`src/rtl/controlador_sequenciador.sv`:
```
// SAP-1 controller/sequencer: six-state one-hot ring (T1..T6) stepped on the
// falling clock edge, decoding the IR opcode nibble into the 12-bit control word.
module controlador_sequenciador #(
  parameter logic [3:0] OP_LDA = 4'b0000,
  parameter logic [3:0] OP_ADD = 4'b0001,
  parameter logic [3:0] OP_SUB = 4'b0010,
  parameter logic [3:0] OP_OUT = 4'b1110,
  parameter logic [3:0] OP_HLT = 4'b1111
) (
  input  logic        clk,
  input  logic        n_clr,
  input  logic [3:0]  opcode,
  output logic [11:0] con,
  output logic [5:0]  t,
  output logic        hlt
);

  // Control word bit order: {Cp,Ep,n_Lm,n_CE,n_Li,n_Ei,n_La,Ea,Su,Eu,n_Lb,n_Lo}
  localparam logic [11:0] CON_IDLE   = 12'h3E3;
  localparam logic [11:0] CON_T1     = 12'h5E3;
  localparam logic [11:0] CON_T2     = 12'hBE3;
  localparam logic [11:0] CON_T3     = 12'h263;
  localparam logic [11:0] CON_MEM_AD = 12'h1A3;
  localparam logic [11:0] CON_LDA_5  = 12'h2C3;
  localparam logic [11:0] CON_ALU_5  = 12'h2E1;
  localparam logic [11:0] CON_ADD_6  = 12'h3C7;
  localparam logic [11:0] CON_SUB_6  = 12'h3CF;
  localparam logic [11:0] CON_OUT_4  = 12'h3F2;

  localparam logic [5:0] T1 = 6'b000001;
  localparam logic [5:0] T2 = 6'b000010;
  localparam logic [5:0] T3 = 6'b000100;
  localparam logic [5:0] T4 = 6'b001000;
  localparam logic [5:0] T5 = 6'b010000;
  localparam logic [5:0] T6 = 6'b100000;

  logic [5:0] t_q, t_d;
  logic       halt_q, halt_d;
  logic       ring_onehot;

  always_comb begin
    ring_onehot = (t_q != 6'd0) && ((t_q & (t_q - 6'd1)) == 6'd0);
    t_d    = t_q;
    halt_d = halt_q;
    if (!halt_q) begin
      if (!ring_onehot) begin
        t_d = T1;
      end else if ((t_q == T4) && (opcode == OP_HLT)) begin
        // Freeze at T4: the ring does not advance once halted.
        halt_d = 1'b1;
      end else begin
        t_d = {t_q[4:0], t_q[5]};
      end
    end
  end

  always_ff @(negedge clk or negedge n_clr) begin
    if (!n_clr) begin
      t_q    <= T1;
      halt_q <= 1'b0;
    end else begin
      t_q    <= t_d;
      halt_q <= halt_d;
    end
  end

  always_comb begin
    con = CON_IDLE;
    if (n_clr && !halt_q) begin
      case (t_q)
        T1: con = CON_T1;
        T2: con = CON_T2;
        T3: con = CON_T3;
        T4: begin
          if ((opcode == OP_LDA) || (opcode == OP_ADD) || (opcode == OP_SUB))
            con = CON_MEM_AD;
          else if (opcode == OP_OUT)
            con = CON_OUT_4;
        end
        T5: begin
          if (opcode == OP_LDA)
            con = CON_LDA_5;
          else if ((opcode == OP_ADD) || (opcode == OP_SUB))
            con = CON_ALU_5;
        end
        T6: begin
          if (opcode == OP_ADD)
            con = CON_ADD_6;
          else if (opcode == OP_SUB)
            con = CON_SUB_6;
        end
        default: con = CON_IDLE;
      endcase
    end
  end

  assign t   = t_q;
  assign hlt = halt_q | ((t_q == T4) && (opcode == OP_HLT));

endmodule

```
`config.mk`:
```
export PLATFORM = asap7
export DESIGN_NAME = controlador_sequenciador
export DESIGN_NICKNAME = d
export VERILOG_FILES = /design/src/rtl/controlador_sequenciador.sv
export SDC_FILE = /design/constraint.sdc
export NUM_CORES = 1
export LEC_CHECK = 0
export BUFFER_PORTS_ARGS = -buffer_cell BUFx2_ASAP7_75t_R
export CAP_MARGIN = 10
export CORE_MARGIN = 1.5
export CORE_UTILIZATION = 51
export CORNER = TC
export DETAILED_ROUTE_END_ITERATION = 10
export PLACE_DENSITY = 0.8
export SLEW_MARGIN = 5
export SYNTH_ARGS = -nofsm -noshare
export SYNTH_HDL_FRONTEND = slang
export SYNTH_SLANG_ARGS = --single-unit
```
`constraint.sdc`:
```
# times in ps, capacitances in fF
create_clock -name clk -period 310 [get_ports clk]
set_input_delay 31 -clock clk [delete_from_list [all_inputs] [get_ports clk]]
set_output_delay 31 -clock clk [all_outputs]
set_load 0.5 [all_outputs]
```
==> results.toml, run 1 <==
[power]
internal_power_uw = 192.5
p_total_uw = 324.8
clkPwrFrac = 0.117
switching_share = 0.4072
power.density_cell_area_nw_per_um2 = 17430
cellLeakagePower_nw = 21.64
ir_worst_vdd_mv = 9.613
comb_power_share = 0.754
sequentialPowerShare = 0.130
net-switching-power_uw = 132.2

[worst_hold_path]
endpoint_of_the_worst_hold_path = "t[4]"
whs_path_depth = 2
holdCritStartpoint = "halt_q"
min_path_type = "register to register"

[synth]
number_of_synthesized_register_bits = 7
yosysTopAreaCellShare = 0.2560
post_synthesis_area_per_instance_sq_um = 0.1234
synth.distinct_cells = 31
postSynth.asyncResetShare = 1.000
ys_top_cells_by_area = "DFFASRHQNx1_ASAP7_75t_R 26%, AND3x1_ASAP7_75t_R 7.6%, AND2x2_ASAP7_75t_R 5.9%"
ys_warn_count = 1
synth_area_sq_um = 10.37
gate_count_after_technology_mapping = 84
synth-seq-area-share = 0.2560
ys.flop_type = "DFFASRHQNx1_ASAP7_75t_R"
synth_largest_area_cell = "DFFASRHQNx1_ASAP7_75t_R"

[placement]
buffer_ports.inserted = 24
post_dp_cell_area_sq_um = 15.95
place.gp.congestion = 0.5379
place.detailed.hpwl_um = 245
pre_cts_ws_ps = -133.5

[routing]
ant_nets = 0
drt-initial-drc-count = 66
wire_per_inst_um = 2.396
routed-via-count = 1378
detailedRoute.firstPassIterationCount = 4
viasPerCell = 6.995
finalWirelength_um = 472
remaining_drc_errors = 0

[grt]
groute.usage.overall = 0.08417
grt_overflow_total = 0
maximum_number_of_pins_on_one_net_before_global_route_repair = 14
number_of_global_route_vias_before_repair = 1175
first_pass_grt_wire_length_um = 593

[sta]
final_hold_viols = 0
postLayoutSetupSlackWorst_ps = -193.3
finalSetupViolCount = 20
max_slew.worst_pin.slew_ps = 61.00
fin_worst_skew_ps = 7.224
grt_setup_unrepaired = "true"
relSlewSlack = 0.8094
worst_hold_slack_ps = 86.63
final-max-slew-violation-count = 0

[cts]
cts_hold_repair.buffers = 0
clock_path_buffers = 2
cts_made_buffers = 3
insertion_delay_ps = 55
numClockSinks = 7
tritoncts = "built"
clock_tree.htree_level_count = 1
cts.clk_slew.worst_paths_ps = 13
cts_root_buffer = "BUFx2_ASAP7_75t_R"

[finish]
mostFrequentLayoutCells = "53 x BUFx3_ASAP7_75t_R, 13 x INVx1_ASAP7_75t_R, 11 x BUFx6f_ASAP7_75t_R"
layout.cells.most_common = "BUFx3_ASAP7_75t_R"
design.final.nets = 172
post-route-cell-area_sq_um = 18.63
antennaDiodeCount = 0
synth_to_layout_area_growth_pct = 79.75
layout-drive-gt1-share = 0.6242
finalCoreUtilization = 0.9623

[floorplanning]
dieHeight_um = 7.508
start_util = 0.5354
dieWidth_um = 7.508
placementRows = 16
die_area_sq_um = 56.37
area_of_the_placeable_core_sq_um = 19.36
i_o_pin_total = 25

[flow_run]
cap_violations = 0

[critical_path]
worst_setup_path_end_kind = "output port"
setup.reg_to_reg.worst_slack_ps = -2
arrival_ps = 472
cp_max_fo = 6
rr_startpoint = "t[3]"
worst_setup_path_start_kind = "register"
timing.rr.end = "t[0]"
worst-endpoint-required_ps = 279
path_class = "register to output port"
number_of_cells_traversed_by_the_worst_register_to_register_path = 9

[run_status]
status = "finished, violations left"
failed_checks = "setup timing"
## flip-flops by register name (all words and copies together), names as in the netlist
register	cells
t	6
halt_q	1
## cells by family after synthesis
| group | after synthesis | synth area share |
|---|---|---|
| AO/OA/AOI/OAI | 15 | 0.1505 |
| XOR/XNOR | 3 | 0.04641 |
| buffers and inverters | 15 | 0.09423 |
| flip-flops | 7 | 0.2560 |
| other | 1 | 0.004219 |
| AND/OR/NAND/NOR | 43 | 0.4487 |
## area by class of cell
cell class                      instances  area (sq um)
Clock buffer                            3        0.2187
Clock inverter                          8        0.3499
Sequential cell                         7         2.654
Tap cell                               32        0.9331
Multi-Input combinational cell         61         6.984
Tie cell                                7        0.3062
Timing Repair Buffer                   69         6.605
Fill cell                              36        0.7290
Inverter                               10        0.5832
## worst max path at each step
stage | startpoint | endpoint | cells past startpoint
after floorplan | t[4] | con[5] | 6
after global placement | t[0] | con[5] | 6
after detailed placement | t[0] | con[5] | 6
after CTS | t[4] | con[6] | 6
after global routing | t[4] | con[6] | 6
final | t[4] | con[9] | 6
## cell usage after synthesis, types with 2 or more instances
cell	number
AO21x2_ASAP7_75t_R	2
XOR2x2_ASAP7_75t_R	3
NAND2x1_ASAP7_75t_R	2
AOI21x1_ASAP7_75t_R	4
BUFx6f_ASAP7_75t_R	2
AO21x1_ASAP7_75t_R	6
NAND3x1_ASAP7_75t_R	3
OR2x2_ASAP7_75t_R	3
INVx1_ASAP7_75t_R	9
AND3x1_ASAP7_75t_R	9
AND2x2_ASAP7_75t_R	7
DFFASRHQNx1_ASAP7_75t_R	7
AND5x1_ASAP7_75t_R	2
AND4x1_ASAP7_75t_R	4
AND4x2_ASAP7_75t_R	2
OR3x1_ASAP7_75t_R	4
## critical path: stages (launching register included)
cell,delay (ps)
DFFASRHQNx1_ASAP7_75t_R,81
AND4x2_ASAP7_75t_R,37
AND3x4_ASAP7_75t_R,28
OR4x2_ASAP7_75t_R,52
AND4x1_ASAP7_75t_R,28
NAND2x1_ASAP7_75t_R,17
BUFx3_ASAP7_75t_R,18
## metal layers
| metal | routed length (um) | GRT usage |
|---|---|---|
| M2 | 133 | 0.1528 |
| M3 | 230 | 0.1861 |
| M4 | 75 | 0.03114 |
| M5 | 33 | 0.03535 |
| M6 | 0 | 0 |
| M7 | 0 | 0 |
## stage by stage
stage                     std cells  setup TNS (ps)
after global placement          174           -1656
final                           197           -2749
after floorplan                  90           -1070
after CTS                       188           -2514
after global routing            197           -2850
after detailed placement        174           -1729
## power groups by stage
stage | Clock (mW) | Sequential, mW | Combinational (mW)
global route | 0.0403 | 0.0424 | 0.252
global placement | 0.00586 | 0.0418 | 0.182
floorplan | 0.00586 | 0.0393 | 0.116
CTS | 0.0335 | 0.0422 | 0.208
detailed placement | 0.00586 | 0.0425 | 0.184
finish | 0.0379 | 0.0421 | 0.245
## what timing repair did
action,in CTS,in global routing
gates cloned,0,0
resized for setup,29,14
endpoints found under the setup margin,19,21
setup buffers,7,12
endpoints found under the hold margin,0,0
pin swaps,8,10
No activity file was read; power rests on OpenSTA's default activity.
==> run 2, diff against run 1 <==
Settings changed: CELL_PAD_IN_SITES_DETAIL_PLACEMENT from default to 0, CELL_PAD_IN_SITES_GLOBAL_PLACEMENT from default to 1, CORE_UTILIZATION 51 to 39, PLACE_DENSITY 0.8 to default, PLACE_DENSITY_LB_ADDON from default to 0.1.
==> results.toml, run 2 (synthesis results as in run 1) <==
[run_status]
status = "finished, violations left"
failed_checks = "setup timing"

[placement]
place.detailed.hpwl_um = 219.9
buffer_ports.inserted = 24
place.gp.congestion = 0.5021

[routing]
remaining_drc_errors = 0
drt-initial-drc-count = 7
viasPerCell = 5.338
detailedRoute.firstPassIterationCount = 2
wire_per_inst_um = 1.385
finalWirelength_um = 270
dr_wl_m3_um = 123
ant_nets = 0
wirelength_m2_um = 114
dr_wl_m4_um = 21
routed-via-count = 1041

[power]
comb_power_share = 0.740
sequentialPowerShare = 0.147
net-switching-power_uw = 105.8
switching_share = 0.3791
cellLeakagePower_nw = 19.65
clkPwrFrac = 0.113
power.density_cell_area_nw_per_um2 = 15670
internal_power_uw = 173.3
p_total_uw = 279.1
ir_worst_vdd_mv = 7.629

[cts]
cts_root_buffer = "BUFx2_ASAP7_75t_R"
tritoncts = "built"
clock_tree.htree_level_count = 1
cts.clk_slew.worst_paths_ps = 9
clock_path_buffers = 2
insertion_delay_ps = 49
cts_made_buffers = 3
cts_hold_repair.buffers = 0
numClockSinks = 7

[floorplanning]
i_o_pin_total = 25
dieHeight_um = 8.155
dieWidth_um = 8.155
die_area_sq_um = 66.50
area_of_the_placeable_core_sq_um = 24.93
start_util = 0.4158
placementRows = 18

[sta]
finalSetupViolCount = 19
final-max-slew-violation-count = 0
grt_setup_unrepaired = "true"
worst_hold_slack_ps = 75.66
fin_setup_tns_ps = -2463
postLayoutSetupSlackWorst_ps = -179.2
max_slew.worst_pin.slew_ps = 58.20
relSlewSlack = 0.8181
final_hold_viols = 0
fin_worst_skew_ps = 3.251

[grt]
groute.usage.overall = 0.04968
number_of_global_route_vias_before_repair = 1019
grt_overflow_total = 0
first_pass_grt_wire_length_um = 439
maximum_number_of_pins_on_one_net_before_global_route_repair = 14

[finish]
design.final.nets = 166
mostFrequentLayoutCells = "53 x BUFx3_ASAP7_75t_R, 13 x INVx1_ASAP7_75t_R, 8 x AND3x1_ASAP7_75t_R"
layout-drive-gt1-share = 0.6038
largest_register_ffs = 6
antennaDiodeCount = 0
layout.cells.most_common = "BUFx3_ASAP7_75t_R"
finalCoreUtilization = 0.7146
synth_to_layout_area_growth_pct = 71.88

[critical_path]
worst_setup_path_start_kind = "register"
path_class = "register to output port"
startpoint = "t[4]"
worst_setup_path_end_kind = "output port"
worst-endpoint-required_ps = 279
arrival_ps = 458
rr_startpoint = "t[4]"
cp_max_fo = 6

[worst_hold_path]
holdCritStartpoint = "halt_q"
min_path_type = "register to register"

[flow_run]
cap_violations = 0
==> run 2: path summary, 6_finish.rpt <==
path	end	slack [ps]	cells after the start
max	con[6]	-179	6
min	t[4]	76	2
max reg2reg	t[0]	19	8
min reg2reg	t[4]	76	2
max in group asynchronous	t[0]	134	1
min in group asynchronous	t[3]	139	1
==> run 2: power by group through the flow <==
stage / Sequential (mW) / Combinational, mW / Clock, mW
after floorplan: 0.0393 / 0.116 / 0.00586
after detailed placement: 0.0417 / 0.175 / 0.00586
after global routing: 0.0417 / 0.216 / 0.0339
after global placement: 0.0417 / 0.175 / 0.00586
after CTS: 0.0417 / 0.191 / 0.0322
final: 0.0409 / 0.207 / 0.0316
==> run 2: cell type report <==
cell class              count  area, sq um
clock buffers               3       0.2187
fillers                   153        7.115
tie cells                   7       0.3062
well taps                  36        1.050
repair buffers             63        5.847
inverters                  10       0.5249
clock inverters             8       0.3499
flip-flops and latches      7        2.654
multi-input cells          61        6.867
==> run 2: what timing repair did <==
item,4_1_cts,5_1_grt
gates resized for setup,20,12
pin swaps,3,11
setup buffers,6,8
endpoints found under the setup margin,19,22
==> run 2: through the flow <==
step / cells / cell area (sq um) / setup WS [ps]
floorplan: 90 / 10.86 / -104.4
global placement: 176 / 15.83 / -132.6
detailed placement: 176 / 15.83 / -135.7
CTS: 189 / 16.94 / -185.7
global route: 195 / 17.82 / -188.2
finish: 195 / 17.82 / -179.2
==> run 2: critical path, stage by stage, from the launching register on <==
cell	delay [ps]
DFFASRHQNx1_ASAP7_75t_R	78
AND4x2_ASAP7_75t_R	34
AND3x4_ASAP7_75t_R	25
OR4x2_ASAP7_75t_R	52
AND4x1_ASAP7_75t_R	26
NAND3x1_ASAP7_75t_R	18
BUFx3_ASAP7_75t_R	19
==> run 2: layer usage <==
layer  GRT usage  up-vias  share of wire
M1             -      438              -
M2        0.1061      543           0.42
M3       0.09217       49           0.46
M4       0.03112       11          0.078
M5       0.01426        0          0.037
M6             0        0              0
M7             0        -              0
==> run 3, diff against run 2 <==
Settings changed: CORE_MARGIN 1.5 to default.
==> results.toml, run 3 (synthesis results as in run 1) <==
[run_status]
status = "finished, violations left"
failed_checks = "setup timing"

[critical_path]
worst_setup_path_end_kind = "output port"
path_class = "register to output port"
arrival_ps = 457
critical-path-top-delay-family = "simple AND/OR/NAND/NOR gates"
cp_max_fo = 5
critPathMaxStageDelay_ps = 75
worst-endpoint-required_ps = 279
crit_path_cell_trace = "AND4x2 -> AND3x4 -> OR4x2 -> AND4x1 -> NAND3x1 -> BUFx3"
critical-path-slowest-cell = "DFFASRHQNx1_ASAP7_75t_R"
worst_setup_path_start_kind = "register"
startpoint = "t[4]"
rr_startpoint = "t[3]"
worst-path-buf-inv = 1
setup.reg_to_reg.worst_slack_ps = 10

[cts]
cts_root_buffer = "BUFx2_ASAP7_75t_R"
cts_made_buffers = 3
cts.clk_slew.worst_paths_ps = 10
insertion_delay_ps = 50
numClockSinks = 7
tritoncts = "built"
clock_tree.htree_level_count = 1
clock_path_buffers = 2

[routing]
ant_nets = 0
wire_per_inst_um = 1.340
wirelength_m2_um = 92
remaining_drc_errors = 0
dr_wl_m4_um = 32
drt-initial-drc-count = 30
finalWirelength_um = 260
viasPerCell = 5.588
detailedRoute.firstPassIterationCount = 2
routed-via-count = 1084
dr_wl_m3_um = 125

[power]
power.density_cell_area_nw_per_um2 = 15650
cellLeakagePower_nw = 20.27
p_total_uw = 282.8
ir_worst_vdd_mv = 6.677

[grt]
groute.layer.m4.usage = 0.03309
grt-busiest-layer = "M2"
maximum_number_of_pins_on_one_net_before_global_route_repair = 14
gr-usage-m3 = 0.1314
number_of_global_route_vias_before_repair = 1051
grt_overflow_total = 0
grtUsagem2 = 0.1364
first_pass_grt_wire_length_um = 428
groute.usage.overall = 0.06505

[floorplanning]
area_of_the_placeable_core_sq_um = 24.67
dieWidth_um = 7.155
i_o_pin_total = 25
placementRows = 18
dieHeight_um = 7.155
die_area_sq_um = 51.19
start_util = 0.4202

[placement]
place.gp.congestion = 0.4985
place.detailed.hpwl_um = 208.3
buffer_ports.inserted = 24

[sta]
final-max-slew-violation-count = 0
grt_setup_unrepaired = "true"
fin_worst_skew_ps = 3.886
finalSetupViolCount = 19
relSlewSlack = 0.8373
postLayoutSetupSlackWorst_ps = -177.8
max_slew.worst_pin.slew_ps = 52.07
worst_hold_slack_ps = 78.74
final_hold_viols = 0

[finish]
synth_to_layout_area_growth_pct = 74.27
design.final.nets = 165
antennaDiodeCount = 0
layout-drive-gt1-share = 0.6076
layout.cells.most_common = "BUFx3_ASAP7_75t_R"
mostFrequentLayoutCells = "47 x BUFx3_ASAP7_75t_R, 13 x INVx1_ASAP7_75t_R, 9 x BUFx6f_ASAP7_75t_R"
largest_register_ffs = 6
layout.filler_cells = 159

[worst_hold_path]
min_path_type = "register to register"
holdCritStartpoint = "halt_q"

[flow_run]
cap_violations = 0
run 3: final timing paths:
kind	to	cells past startpoint
worst max-delay path	con[6]	6
worst min-delay path	t[4]	2
worst max register to register	t[0]	9
worst min register to register	t[4]	2
max in group asynchronous	t[0]	1
min in group asynchronous	t[3]	1
run 3: repair_timing:
action / 4_1_cts / 5_1_grt
endpoints found under the setup margin: 21 / 20
gates resized for setup: 28 / 9
setup buffers: 7 / 6
pin swaps: 8 / 6
hold buffers: 0 / 0
run 3: area by class of cell:
| class | count | area [sq um] | share of cell area |
|---|---|---|---|
| multi-input cells | 61 | 6.984 | 0.3866 |
| repair buffers | 62 | 5.949 | 0.3293 |
| flip-flops and latches | 7 | 2.654 | 0.1469 |
| well taps | 36 | 1.050 | 0.05811 |
| inverters | 10 | 0.5540 | 0.03067 |
| clock inverters | 8 | 0.3499 | 0.01937 |
| tie cells | 7 | 0.3062 | 0.01695 |
| clock buffers | 3 | 0.2187 | 0.01211 |
run 3: routing by layer:
metal / part of all wire / vias to the layer above
M1: - / 436
M2: 0.35 / 552
M3: 0.48 / 83
M4: 0.12 / 13
M5: 0.035 / 0
M6: 0 / 0
M7: 0 / -
run 3: report_power, final:
| group | leakage [nW] | switching [mW] | internal [mW] |
|---|---|---|---|
| Combinational | 18.8 | 0.0806 | 0.130 |
| Clock | 0.409 | 0.0172 | 0.0143 |
| Sequential | 1.08 | 0.00917 | 0.0316 |
run 3: stage by stage:
step	setup TNS (ps)	instances	setup WS [ps]	cell area, sq um	util
2_1_floorplan	-1070	90	-104.4	10.86	-
3_3_place_gp	-1652	177	-128.5	15.98	0.6478
3_5_place_dp	-1686	177	-131.3	15.98	0.6478
4_1_cts	-2451	190	-182.0	17.44	0.7069
5_1_grt	-2608	194	-188.5	18.06	0.7323
6_report	-2455	194	-177.8	18.06	0.7323
run 3: worst min-delay path: stages (launching register included):
cell and delay, ps:
DFFASRHQNx1_ASAP7_75t_R 56, BUFx3_ASAP7_75t_R 26, AOI22x1_ASAP7_75t_R 10
